[config.mk]
export PLATFORM = ihp-sg13g2
export DESIGN_NAME = count_sequencer_flat
export DESIGN_NICKNAME = d
export VERILOG_FILES = /design/src/rtl/count_sequencer_if.sv /design/src/rtl/count_sequencer.sv /design/src/flat_wrapper.sv
export SDC_FILE = /design/constraint.sdc
export NUM_CORES = 1
export LEC_CHECK = 0
export BUFFER_PORTS_ARGS = -buffer_cell sg13g2_buf_4
export CAP_MARGIN = 0
export CORE_MARGIN = 20
export CORE_UTILIZATION = 40
export CTS_CLUSTER_SIZE = 8
export DETAILED_ROUTE_END_ITERATION = 8
export SLEW_MARGIN = 20
export SYNTH_ARGS = -nofsm -noshare
export SYNTH_HDL_FRONTEND = slang
export SYNTH_SLANG_ARGS = --single-unit
export TNS_END_PERCENT = 100
[constraint.sdc]
create_clock -name clk -period 2.1 [get_ports clk]
set_input_delay 0 -clock clk [delete_from_list [all_inputs] [get_ports clk]]
set_output_delay 0 -clock clk [all_outputs]
set_load 0.1 [all_outputs]
[src/rtl/count_sequencer_if.sv]
// Command handshake bundle between host control and count_sequencer.
interface count_sequencer_if;
    logic       cmd_valid;
    logic       cmd_ready;
    logic [1:0] cmd_op;

    modport master (
        output cmd_valid,
        output cmd_op,
        input  cmd_ready
    );

    modport slave (
        input  cmd_valid,
        input  cmd_op,
        output cmd_ready
    );
endinterface

[src/rtl/count_sequencer.sv]
// Programmable prescaler and RUN/STOP/STEP/CLEAR sequencer
// for the 2-bit up/down display/phase counter.
module count_sequencer #(
    parameter int                   DIV_WIDTH   = 20,
    parameter logic [DIV_WIDTH-1:0] DIV_DEFAULT = 20'hFFFFF
) (
    input  logic                 clk,
    input  logic                 reset,
    count_sequencer_if.slave     cmd,
    input  logic                 dir,
    input  logic                 div_load,
    input  logic [DIV_WIDTH-1:0] div_value,
    output logic [1:0]           q,
    output logic                 tick,
    output logic                 wrap,
    output logic                 busy
);

    typedef enum logic [1:0] {
        S_IDLE = 2'd0,
        S_RUN  = 2'd1,
        S_STEP = 2'd2
    } state_t;

    localparam logic [1:0] OP_STOP = 2'b00;
    localparam logic [1:0] OP_RUN  = 2'b01;
    localparam logic [1:0] OP_STEP = 2'b10;
    localparam logic [1:0] OP_CLR  = 2'b11;

    state_t               state_q, state_d;
    logic [1:0]           q_q, q_d;
    logic [DIV_WIDTH-1:0] pre_q, pre_d;
    logic [DIV_WIDTH-1:0] div_q, div_d;
    logic                 tick_q, tick_d;
    logic                 wrap_q, wrap_d;
    logic                 accept;
    logic                 upd;

    assign cmd.cmd_ready = (state_q != S_STEP);
    assign accept        = cmd.cmd_valid && cmd.cmd_ready;

    always_ff @(posedge clk) begin
        if (!reset) begin
            state_q <= S_IDLE;
            q_q     <= 2'd0;
            pre_q   <= '0;
            div_q   <= DIV_DEFAULT;
            tick_q  <= 1'b0;
            wrap_q  <= 1'b0;
        end else begin
            state_q <= state_d;
            q_q     <= q_d;
            pre_q   <= pre_d;
            div_q   <= div_d;
            tick_q  <= tick_d;
            wrap_q  <= wrap_d;
        end
    end

    always_comb begin
        state_d = state_q;
        q_d     = q_q;
        pre_d   = pre_q;
        tick_d  = 1'b0;
        wrap_d  = 1'b0;
        upd     = 1'b0;
        // A load lands in div_q only; reloads below still see the old value.
        div_d   = div_load ? div_value : div_q;

        case (state_q)
            S_IDLE: begin
                if (accept) begin
                    case (cmd.cmd_op)
                        OP_RUN: begin
                            state_d = S_RUN;
                            pre_d   = div_q;
                        end
                        OP_STEP: begin
                            state_d = S_STEP;
                            pre_d   = div_q;
                        end
                        OP_CLR:  q_d = 2'd0;
                        default: ;
                    endcase
                end
            end
            S_RUN: begin
                if (accept && cmd.cmd_op == OP_STOP) begin
                    state_d = S_IDLE;
                end else if (accept && cmd.cmd_op == OP_CLR) begin
                    state_d = S_IDLE;
                    q_d     = 2'd0;
                end else begin
                    upd = (pre_q == '0);
                    if (!upd) pre_d = pre_q - DIV_WIDTH'(1);
                    // STEP arriving mid-run makes the pending update the last.
                    if (accept && cmd.cmd_op == OP_STEP)
                        state_d = upd ? S_IDLE : S_STEP;
                end
            end
            S_STEP: begin
                upd = (pre_q == '0);
                if (upd) state_d = S_IDLE;
                else     pre_d   = pre_q - DIV_WIDTH'(1);
            end
            default: state_d = S_IDLE;
        endcase

        if (upd) begin
            pre_d  = div_q;
            tick_d = 1'b1;
            q_d    = dir ? q_q + 2'd1 : q_q - 2'd1;
            wrap_d = dir ? (q_q == 2'd3) : (q_q == 2'd0);
        end
    end

    assign q    = q_q;
    assign tick = tick_q;
    assign wrap = wrap_q;
    assign busy = (state_q != S_IDLE);

endmodule

[src/flat_wrapper.sv]
// flat-port wrapper written by rule: the top's interface ports become plain ports
module count_sequencer_flat 
#(
    parameter int                   DIV_WIDTH   = 20,
    parameter logic [DIV_WIDTH-1:0] DIV_DEFAULT = 20'hFFFFF
)
  (clk, reset, dir, div_load, div_value, q, tick, wrap, busy, cmd_cmd_valid, cmd_cmd_op, cmd_cmd_ready);
  count_sequencer_if cmd_i ();
  input  logic clk;
  input  logic reset;
  input  logic dir;
  input  logic div_load;
  input  logic [DIV_WIDTH-1:0] div_value;
  output logic [1:0] q;
  output logic tick;
  output logic wrap;
  output logic busy;
  input wire logic [$bits(cmd_i.cmd_valid)-1:0] cmd_cmd_valid;
  input wire logic [$bits(cmd_i.cmd_op)-1:0] cmd_cmd_op;
  output wire logic [$bits(cmd_i.cmd_ready)-1:0] cmd_cmd_ready;
  assign cmd_i.cmd_valid = cmd_cmd_valid;
  assign cmd_i.cmd_op = cmd_cmd_op;
  assign cmd_cmd_ready = cmd_i.cmd_ready;
  count_sequencer #(.DIV_WIDTH(DIV_WIDTH), .DIV_DEFAULT(DIV_DEFAULT)) u_core (.clk(clk), .reset(reset), .cmd(cmd_i), .dir(dir), .div_load(div_load), .div_value(div_value), .q(q), .tick(tick), .wrap(wrap), .busy(busy));
endmodule
==> results.json, run 1 <==
{
  "worst-endpoint-arrival_ns": 1.76,
  "setup_viol_count_final": 0,
  "placement.io_buffers": 32,
  "ir_drop_mv": 2.841,
  "final_layout_size_suffix_gt1_frac": 0.1168,
  "timing.critical_path.slowest_stage_cell": "dfrbpq_1",
  "syn_area_per_cell_um2": 15.24,
  "tritoncts_clock_tree": "built",
  "drt_iter0_markers": 129,
  "antenna_diode_count": 0,
  "final_net_count": 455,
  "route.metal4.wl_um": 358,
  "vias_per_cell": 5.766,
  "post-route-drc-count": 0,
  "internal-power_mw": 1.596,
  "post-route-min-period_ns": 1.633,
  "ys_top_cells_by_count": "dfrbpq_1, nand3_1, nand2_1",
  "dr_wl_metal3_um": 4147,
  "finalSetupTns_ns": 0,
  "cts_post_setup_buffers_inserted": 0,
  "worst-path-buf-inv": 1,
  "drv_fanout": 0,
  "p_leak_nw": 369.1,
  "postSynthCellCount": 312,
  "hold_violations": 0,
  "post-dp-hpwl_um": 6818,
  "netlist_top_cells_area": "dfrbpq_1, nand3_1, o21ai_1",
  "clkLatencyLatePin_ns": 0.24,
  "result_of_the_run": "finished, final reports clean",
  "critPathTopFamily": "simple AND/OR/NAND/NOR gates",
  "die_h_um": 149.0,
  "die_area_um2": 22210,
  "ctsRootBufferMaster": "buf_4",
  "holdWs_ns": 0.01177,
  "drv_cap": 0,
  "sequential_share_of_the_synthesized_area": 0.4741,
  "synth.cell_area_um2": 4754,
  "postSynthRegisterBits": 46,
  "timing.critical_path.cells": "xnor2_1, nor3_2, and4_2, buf_1, nor2_2, mux2_1, a21o_1",
  "routabilityCongestion": 0.4914,
  "postRouteAntennaNets": 0,
  "power_frac_seq": 0.637,
  "critPathMaxStageDelay_ns": 0.27,
  "final_max_tran_viols": 0,
  "power_density_nw_per_um2": 340.0,
  "core_um2": 11480,
  "fp.dieW_um": 149.0,
  "fmax_mhz": 612.4,
  "power_frac_comb": 0.189,
  "wire_per_inst_um": 21.50,
  "numCtsBuffers": 9,
  "crit_type": "register to register",
  "fp-row-count": 28,
  "first_global_vias": 2616,
  "hold_path_startpoint": "cmd_cmd_op[1]",
  "final_min_period_over_clock_period": 0.7776,
  "clock_skew_ns": 0.007582,
  "synth_flop_cell": "dfrbpq_1",
  "clock_path_buffers": 2,
  "worstPathRequired_ns": 2.22,
  "power_switching_share": 0.2258,
  "startpoint": "u_core.state_q[1]",
  "critical_path.startpoint_type": "register",
  "grt_setup_unrepaired": "false",
  "detail_route.wirelength_um": 9200,
  "yosys_warnings": 1,
  "grt_pass1_wl_um": 15080,
  "synthDistinctLibCells": 35,
  "h_tree_lvl_count": 3,
  "grt_remaining_overflow": 0,
  "tapcell.inserted": 0,
  "p_sw_mw": 0.4656,
  "detail_route.first_pass.iterations": 4,
  "synth_most_common_cell": "dfrbpq_1",
  "cts.sinks": 46,
  "tightestPinTransition_ns": 0.3850,
  "detail_route.wirelength.metal2_um": 4694,
  "regToRegStartpoint": "u_core.state_q[1]",
  "path_clk_slew_ns": 0.05,
  "share_of_total_power_in_the_clock_network": 0.174,
  "max-slew-margin-rel": 0.8465,
  "total_grt_usage": 0.06003,
  "areaGrowthSynthToFinish_pct": 27.60,
  "route.vias.total": 2468,
  "initial_core_util": 0.4140,
  "yosys.area.top_type_share": 0.4741,
  "ioPinCount": 33,
  "antenna_found_initial": 0,
  "critPathCaptureType": "register",
  "grt_start_max_net_pins": 9,
  "synthDominantAreaCellType": "dfrbpq_1",
  "holdCritPathClass": "input port to register",
  "crit_path_max_fanout": 8
}
[worst min-delay path: cells and delay by family]
kind            cells  cell delay, ns
simple gates        2            0.06
buf+inv             1            0.07
compound gates      1            0.08
[cell families after synthesis]
kind of cell,count (synthesis),share of synthesized area
AOI/OAI and AO/OA,68,0.1374
xor gates and xnor gates,4,0.01221
buffers and inverters,27,0.04962
DFF,46,0.4741
muxes,2,0.007634
other,1,0.001527
and+or+nand+nor,164,0.3176
[metrics by stage]
| stage | cells | cell area, um2 | setup slack [ns] | total power, mW | util |
|---|---|---|---|---|---|
| 2_1_floorplan | 357 | 5080 | 0.5273 | 1.580 | - |
| 3_3_place_gp | 392 | 5516 | 0.5259 | 1.677 | 0.4804 |
| 3_5_place_dp | 392 | 5516 | 0.4879 | 1.681 | 0.4804 |
| 4_1_cts | 428 | 6066 | 0.4691 | 2.070 | 0.5283 |
| 5_1_grt | 428 | 6066 | 0.3017 | 2.154 | 0.5283 |
| 6_report | 428 | 6066 | 0.4670 | 2.062 | 0.5283 |
[path summary, 6_finish.rpt]
path                                     endpoint  slack, ns  cells after the start
worst max-delay path              u_core.pre_q[9]       0.47                      7
worst min-delay path            u_core.state_q[0]       0.01                      4
worst max register to register    u_core.pre_q[9]       0.47                      7
worst min register to register    u_core.pre_q[7]       0.31                      2
[cells in the final DEF, fill, tap and decap left out, types with 16 or more instances in the layout]
| cell type | count |
|---|---|
| buf_4 | 41 |
| a21oi_1 | 27 |
| nor2_1 | 16 |
| dlygate4sd3_1 | 25 |
| buf_1 | 24 |
| tiehi | 46 |
| nand3_1 | 37 |
| nand2_1 | 32 |
| nand2b_1 | 25 |
| dfrbpq_1 | 46 |
| nor3_1 | 16 |
| o21ai_1 | 29 |
[state kept, by name (all words and copies together), names as in the netlist]
| name | flops |
|---|---|
| u_core.div_q | 20 |
| u_core.state_q | 2 |
| u_core.q | 2 |
| u_core.tick | 1 |
| u_core.wrap | 1 |
| u_core.pre_q | 20 |
[cell type report]
cell class,count,area [um2]
repair buffers,81,1047
clock buffers,9,130.6
multi-input cells,238,2257
inverters,6,32.66
fillers,682,5416
clock inverters,2,10.89
tie cells,46,333.8
flip-flops and latches,46,2253
[power by group through the flow]
stage / combinational [mW] / sequential, mW / clock (mW)
after floorplan: 0.270 / 1.31 / 0
after global placement: 0.352 / 1.33 / 0
after detailed placement: 0.355 / 1.33 / 0
after CTS: 0.386 / 1.31 / 0.372
after global routing: 0.432 / 1.32 / 0.403
final: 0.391 / 1.31 / 0.358
[metal layers]
metal / share of wire / track usage / up-vias
Metal1: - / - / 1314
Metal2: 0.51 / 0.1496 / 1089
Metal3: 0.45 / 0.09521 / 65
Metal4: 0.039 / 0.002113 / 0
Metal5: 0 / 0 / -
[what timing repair did]
action                                 in CTS  in global routing
resized for setup                           0                  0
endpoints found under the hold margin      25                  0
hold buffers                               25                  0
Note: power is estimated with default switching activity, not from simulation.
==> inputs of run 2 (changes only) <==
clock period = 1.5 ns   (was 2.1 ns; I/O delays follow)
==> run 2 against run 1 <==
Global-route usage is essentially flat. Clock power rose by 39%. Power rose by 41%. Register-to-register slack worse by 0.35 ns. Cell count up 3.5%. Sequential share of layout area fell by 0.72 points. Sequential cell count did not move. Utilization increased by 1.0 points. Largest power group unchanged. Sequential power increased by 40%.
==> results.json, run 2 (synthesis gave the netlist of run 1 again) <==
{
  "die_h_um": 149.0,
  "worstPathRequired_ns": 1.62,
  "clock_skew_ns": 0.008890,
  "power_density_nw_per_um2": 469.9,
  "grt_start_max_net_pins": 9,
  "areaGrowthSynthToFinish_pct": 30.11,
  "cts.sinks": 46,
  "final_max_tran_viols": 0,
  "drv_cap": 0,
  "crit_type": "register to register",
  "final_min_period_over_clock_period": 0.9196,
  "regToRegStartpoint": "u_core.pre_q[11]",
  "grt_remaining_overflow": 0,
  "worst-endpoint-arrival_ns": 1.50,
  "max-slew-margin-rel": 0.8952,
  "crit_path_max_fanout": 8,
  "tritoncts_clock_tree": "built",
  "antenna_found_initial": 0,
  "critPathTopFamily": "simple AND/OR/NAND/NOR gates",
  "die_area_um2": 22210,
  "clkLatencyLatePin_ns": 0.24,
  "final_layout_size_suffix_gt1_frac": 0.1264,
  "finalSetupTns_ns": 0,
  "startpoint": "u_core.pre_q[11]",
  "holdCritPathClass": "input port to register",
  "post-dp-hpwl_um": 7251,
  "drv_fanout": 0,
  "p_leak_nw": 362.9,
  "path_common_cell": "o21ai_1",
  "n_fill_cell": 665,
  "power_mw": 2.907,
  "fp-row-count": 28,
  "timing.critical_path.slowest_stage_cell": "and4_2",
  "final_net_count": 470,
  "route.metal4.wl_um": 168,
  "routabilityCongestion": 0.4947,
  "first_global_vias": 2624,
  "timing.critical_path.cells": "or3_1, nor4_2, and4_2, buf_2, o21ai_1, o21ai_1, a21o_1",
  "hold_path_startpoint": "cmd_cmd_op[0]",
  "drt_iter0_markers": 127,
  "ioPinCount": 33,
  "setup_viol_count_final": 0,
  "clock_path_buffers": 2,
  "detail_route.wirelength.metal2_um": 4930,
  "antenna_diode_count": 0,
  "top_regs": "u_core.div_q x20, u_core.pre_q x20",
  "result_of_the_run": "finished, final reports clean",
  "hold_violations": 0,
  "final_design_area_no_fill_um2": 6185,
  "final_standard_cell_utilization_of_the_core": 0.5387,
  "dr_wl_metal3_um": 4227,
  "critPathMaxStageDelay_ns": 0.25,
  "core_um2": 11480,
  "post-route-drc-count": 0,
  "grt_setup_unrepaired": "false",
  "holdWs_ns": 0.01492,
  "critical_path.startpoint_type": "register",
  "tapcell.inserted": 0,
  "postRouteAntennaNets": 0,
  "initial_core_util": 0.4140,
  "h_tree_lvl_count": 3,
  "critPathCaptureType": "register",
  "fmax_mhz": 725.0,
  "total_grt_usage": 0.06031,
  "vias_per_cell": 5.605,
  "worst-path-buf-inv": 1,
  "most-common-layout-cells": "dfrbpq_1, tiehi, buf_4, nand3_1, buf_1",
  "placement.io_buffers": 32,
  "detail_route.wirelength_um": 9325,
  "numCtsBuffers": 9,
  "path_clk_slew_ns": 0.05,
  "grt_pass1_wl_um": 15240,
  "ctsRootBufferMaster": "buf_4",
  "tightestPinTransition_ns": 0.2627,
  "wire_per_inst_um": 21.05,
  "route.vias.total": 2483,
  "ir_drop_mv": 4.401,
  "fp.dieW_um": 149.0,
  "detail_route.first_pass.iterations": 4,
  "postPlaceCellArea_um2": 5632,
  "post-route-min-period_ns": 1.379
}
[run 2: cell types whose count changed in the layout (fill, tap and decap cells not counted)]
cell	delta
buf_1	+10
inv_2	+1
buf_2	+5
inv_1	-1
[run 2: tightest hold or removal path, stage by stage]
cell      delay, ns
buf_4          0.08
nor3_1         0.05
nand2b_1       0.04
a21oi_1        0.05
[run 2: path summary, 6_finish.rpt]
check,slack (ns),depth (start not counted),to
max,0.12,7,u_core.pre_q[15]
min,0.01,4,u_core.state_q[1]
max reg2reg,0.12,7,u_core.pre_q[15]
min reg2reg,0.30,2,u_core.pre_q[7]
[run 2: layout make-up]
type / instances / area, um2 / share of cell area
repair buffers: 96 / 1165 / 0.1883
multi-input cells: 238 / 2257 / 0.3649
inverters: 6 / 34.47 / 0.005573
clock buffers: 9 / 130.6 / 0.02112
tie cells: 46 / 333.8 / 0.05397
clock inverters: 2 / 10.89 / 0.001760
flip-flops and latches: 46 / 2253 / 0.3643
[run 2: routing by layer]
metal,GRT usage,part of all wire,up-vias
Metal4,0,0.018,0
Metal1,-,-,1351
Metal2,0.1500,0.53,1094
Metal3,0.09745,0.45,38
Metal5,0,0,-
[run 2: metrics by stage]
step	setup slack, ns	cells
after floorplan	0.1209	357
after global placement	0.1242	407
after detailed placement	0.07926	407
after CTS	0.07344	442
after global routing	0.008785	443
final	0.1206	443
[run 2: what timing repair did]
item | 4_1_cts | 5_1_grt
setup buffers | 0 | 0
setup endpoints to repair | 0 | 8
hold buffers | 24 | 1
gates resized for setup | 0 | 2
hold endpoints to repair | 22 | 1
[run 2: report_power, final]
group / switching, mW / internal [mW] / total [mW]
sequential: 0.0648 / 1.77 / 1.83
combinational: 0.317 / 0.262 / 0.579
clock: 0.272 / 0.225 / 0.497
total: 0.654 / 2.25 / 2.91
==> inputs of run 3 (changes only) <==
BUFFER_PORTS_ARGS = default   (was -buffer_cell sg13g2_buf_4)
DONT_BUFFER_PORTS = 1   (was default)
SLEW_MARGIN = default   (was 20)
==> run 3 against run 2 <==
Cell count fell by 0.23%. Worst setup slack got worse by 0.038 ns. Power rose by 0.68%. Sequential cell count did not move. Via count rose by 4.2%. First-iteration DRC count rose by 43%. Sequential share of layout area fell by 0.73 points. Largest cell class unchanged.
==> results.json, run 3 (synthesis gave the netlist of run 1 again) <==
{
  "crit_path_max_fanout": 5,
  "result_of_the_run": "finished, final reports clean",
  "grt_setup_unrepaired": "false",
  "grt_remaining_overflow": 0,
  "layout.cells.most_common": "dlygate4sd3_1",
  "total_grt_usage": 0.06292,
  "dr_wl_metal3_um": 4331,
  "route.metal4.wl_um": 206,
  "grt_start_max_net_pins": 41,
  "finalSetupTns_ns": 0,
  "numCtsBuffers": 9,
  "route.vias.total": 2588,
  "clock_path_buffers": 2,
  "final_layout_size_suffix_gt1_frac": 0.05882,
  "holdWs_ns": 0.04182,
  "initial_core_util": 0.4140,
  "post-route-min-period_ns": 1.417,
  "p_leak_nw": 363.3,
  "core_um2": 11480,
  "placement.io_buffers": 0,
  "die_area_um2": 22210,
  "n_fill_cell": 638,
  "final_min_period_over_clock_period": 0.9449,
  "drv_fanout": 0,
  "setup.reg_to_reg.worst_slack_ns": 0.08,
  "vias_per_cell": 5.855,
  "clock_skew_ns": 0.006822,
  "reg2regPathDepth": 7,
  "routabilityCongestion": 0.4879,
  "final_net_count": 469,
  "worstPathRequired_ns": 1.62,
  "critPathMaxStageDelay_ns": 0.27,
  "cts.sinks": 46,
  "drt_iter0_markers": 182,
  "timing.critical_path.cells": "or3_1, nor4_2, and4_2, buf_1, nor3_1, o21ai_1, a21oi_1",
  "post-dp-hpwl_um": 6510,
  "timing.critical_path.slowest_stage_cell": "and4_2",
  "power_density_nw_per_um2": 463.6,
  "fp.dieW_um": 149.0,
  "critical_path.reg2reg.endpoint": "u_core.pre_q[10]",
  "critPathTopFamily": "simple AND/OR/NAND/NOR gates",
  "ctsRootBufferMaster": "buf_4",
  "clkLatencyLatePin_ns": 0.24,
  "fmax_mhz": 705.6,
  "worst-endpoint-arrival_ns": 1.54,
  "critPathCaptureType": "register",
  "tritoncts_clock_tree": "built",
  "holdCritPathClass": "input port to register",
  "final_max_tran_viols": 0,
  "post-route-drc-count": 0,
  "critical_path.startpoint_type": "register",
  "antenna_found_initial": 0,
  "setup_viol_count_final": 0,
  "worst-path-buf-inv": 1,
  "die_h_um": 149.0,
  "wire_per_inst_um": 23.06,
  "ir_drop_mv": 3.770,
  "hold_violations": 0,
  "h_tree_lvl_count": 3,
  "detail_route.wirelength.metal2_um": 5635,
  "regToRegStartpoint": "u_core.pre_q[11]",
  "detail_route.first_pass.iterations": 4,
  "crit_type": "register to register",
  "fp-row-count": 28,
  "top_regs": "u_core.div_q x20, u_core.pre_q x20",
  "areaGrowthSynthToFinish_pct": 32.79,
  "first_global_vias": 2551,
  "ioPinCount": 33,
  "tightestPinTransition_ns": 0.4278,
  "drv_cap": 0,
  "tapcell.inserted": 0,
  "max-slew-margin-rel": 0.8294,
  "hold_path_startpoint": "dir",
  "postRouteAntennaNets": 0,
  "path_clk_slew_ns": 0.05,
  "min_to": "u_core.q[1]",
  "detail_route.wirelength_um": 10190,
  "hold_path_depth": 3,
  "grt_pass1_wl_um": 15730,
  "cts_post_setup_buffers_inserted": 0,
  "most-common-layout-cells": "dlygate4sd3_1, dfrbpq_1, tiehi, nand3_1, nand2_1",
  "antenna_diode_count": 0
}
[run 3: cell count changes in the layout (fill, tap and decap cells not counted), sizes merged]
cell / before / now
dlygate4sd3: 25 / 65
buf: 80 / 39
[run 3: final cells by class]
type / count / area, um2 / area share
multi-input combinational: 238 / 2257 / 0.3576
sequential: 46 / 2253 / 0.3570
timing repair buffer: 95 / 1292 / 0.2047
tie: 46 / 333.8 / 0.05289
clock buffer: 9 / 130.6 / 0.02070
inverter: 6 / 34.47 / 0.005461
clock inverter: 2 / 10.89 / 0.001725
[run 3: repair_timing]
action,in CTS,in global routing
gates resized for setup,0,2
hold endpoints to repair,38,0
hold buffers,65,0
setup endpoints to repair,0,5
[run 3: report_power, final]
| group | internal [mW] | switching (mW) |
|---|---|---|
| Sequential | 1.77 | 0.0693 |
| Clock | 0.224 | 0.273 |
| Combinational | 0.284 | 0.309 |
| Total | 2.27 | 0.651 |
[run 3: worst register-to-register path, stage by stage (launching register included)]
cell	delay, ns
dfrbpq_1	0.21
or3_1	0.21
nor4_2	0.21
and4_2	0.27
buf_1	0.14
nor3_1	0.06
o21ai_1	0.11
a21oi_1	0.07
[run 3: per-stage QoR]
step / instances / setup WS (ns) / cell area (um2) / util / power, mW
after global routing: 442 / 0.0007099 / 6312 / 0.5498 / 3.041
final: 442 / 0.08272 / 6312 / 0.5498 / 2.926
after CTS: 436 / 0.09484 / 6265 / 0.5457 / 2.917
after detailed placement: 360 / 0.1092 / 5062 / 0.4409 / 2.304
after floorplan: 357 / 0.1209 / 5082 / - / 2.212
after global placement: 360 / 0.1302 / 5062 / 0.4409 / 2.296
[run 3: worst max path at each step]
| stage | startpoint | end | cells after the start |
|---|---|---|---|
| final | u_core.pre_q[11] | u_core.pre_q[10] | 7 |
| after global routing | u_core.pre_q[11] | u_core.pre_q[10] | 7 |
| after CTS | u_core.pre_q[11] | u_core.pre_q[10] | 7 |
| after detailed placement | u_core.pre_q[11] | u_core.pre_q[10] | 7 |
| after global placement | u_core.state_q[1] | u_core.pre_q[16] | 7 |
| after floorplan | u_core.state_q[1] | u_core.pre_q[16] | 8 |
[run 3: routing by layer]
metal   GRT usage  share of wire  up-vias
Metal5          0         0.0019        -
Metal4          0          0.020        3
Metal3    0.09232           0.42       57
Metal2     0.1688           0.55     1184
Metal1          -              -     1344
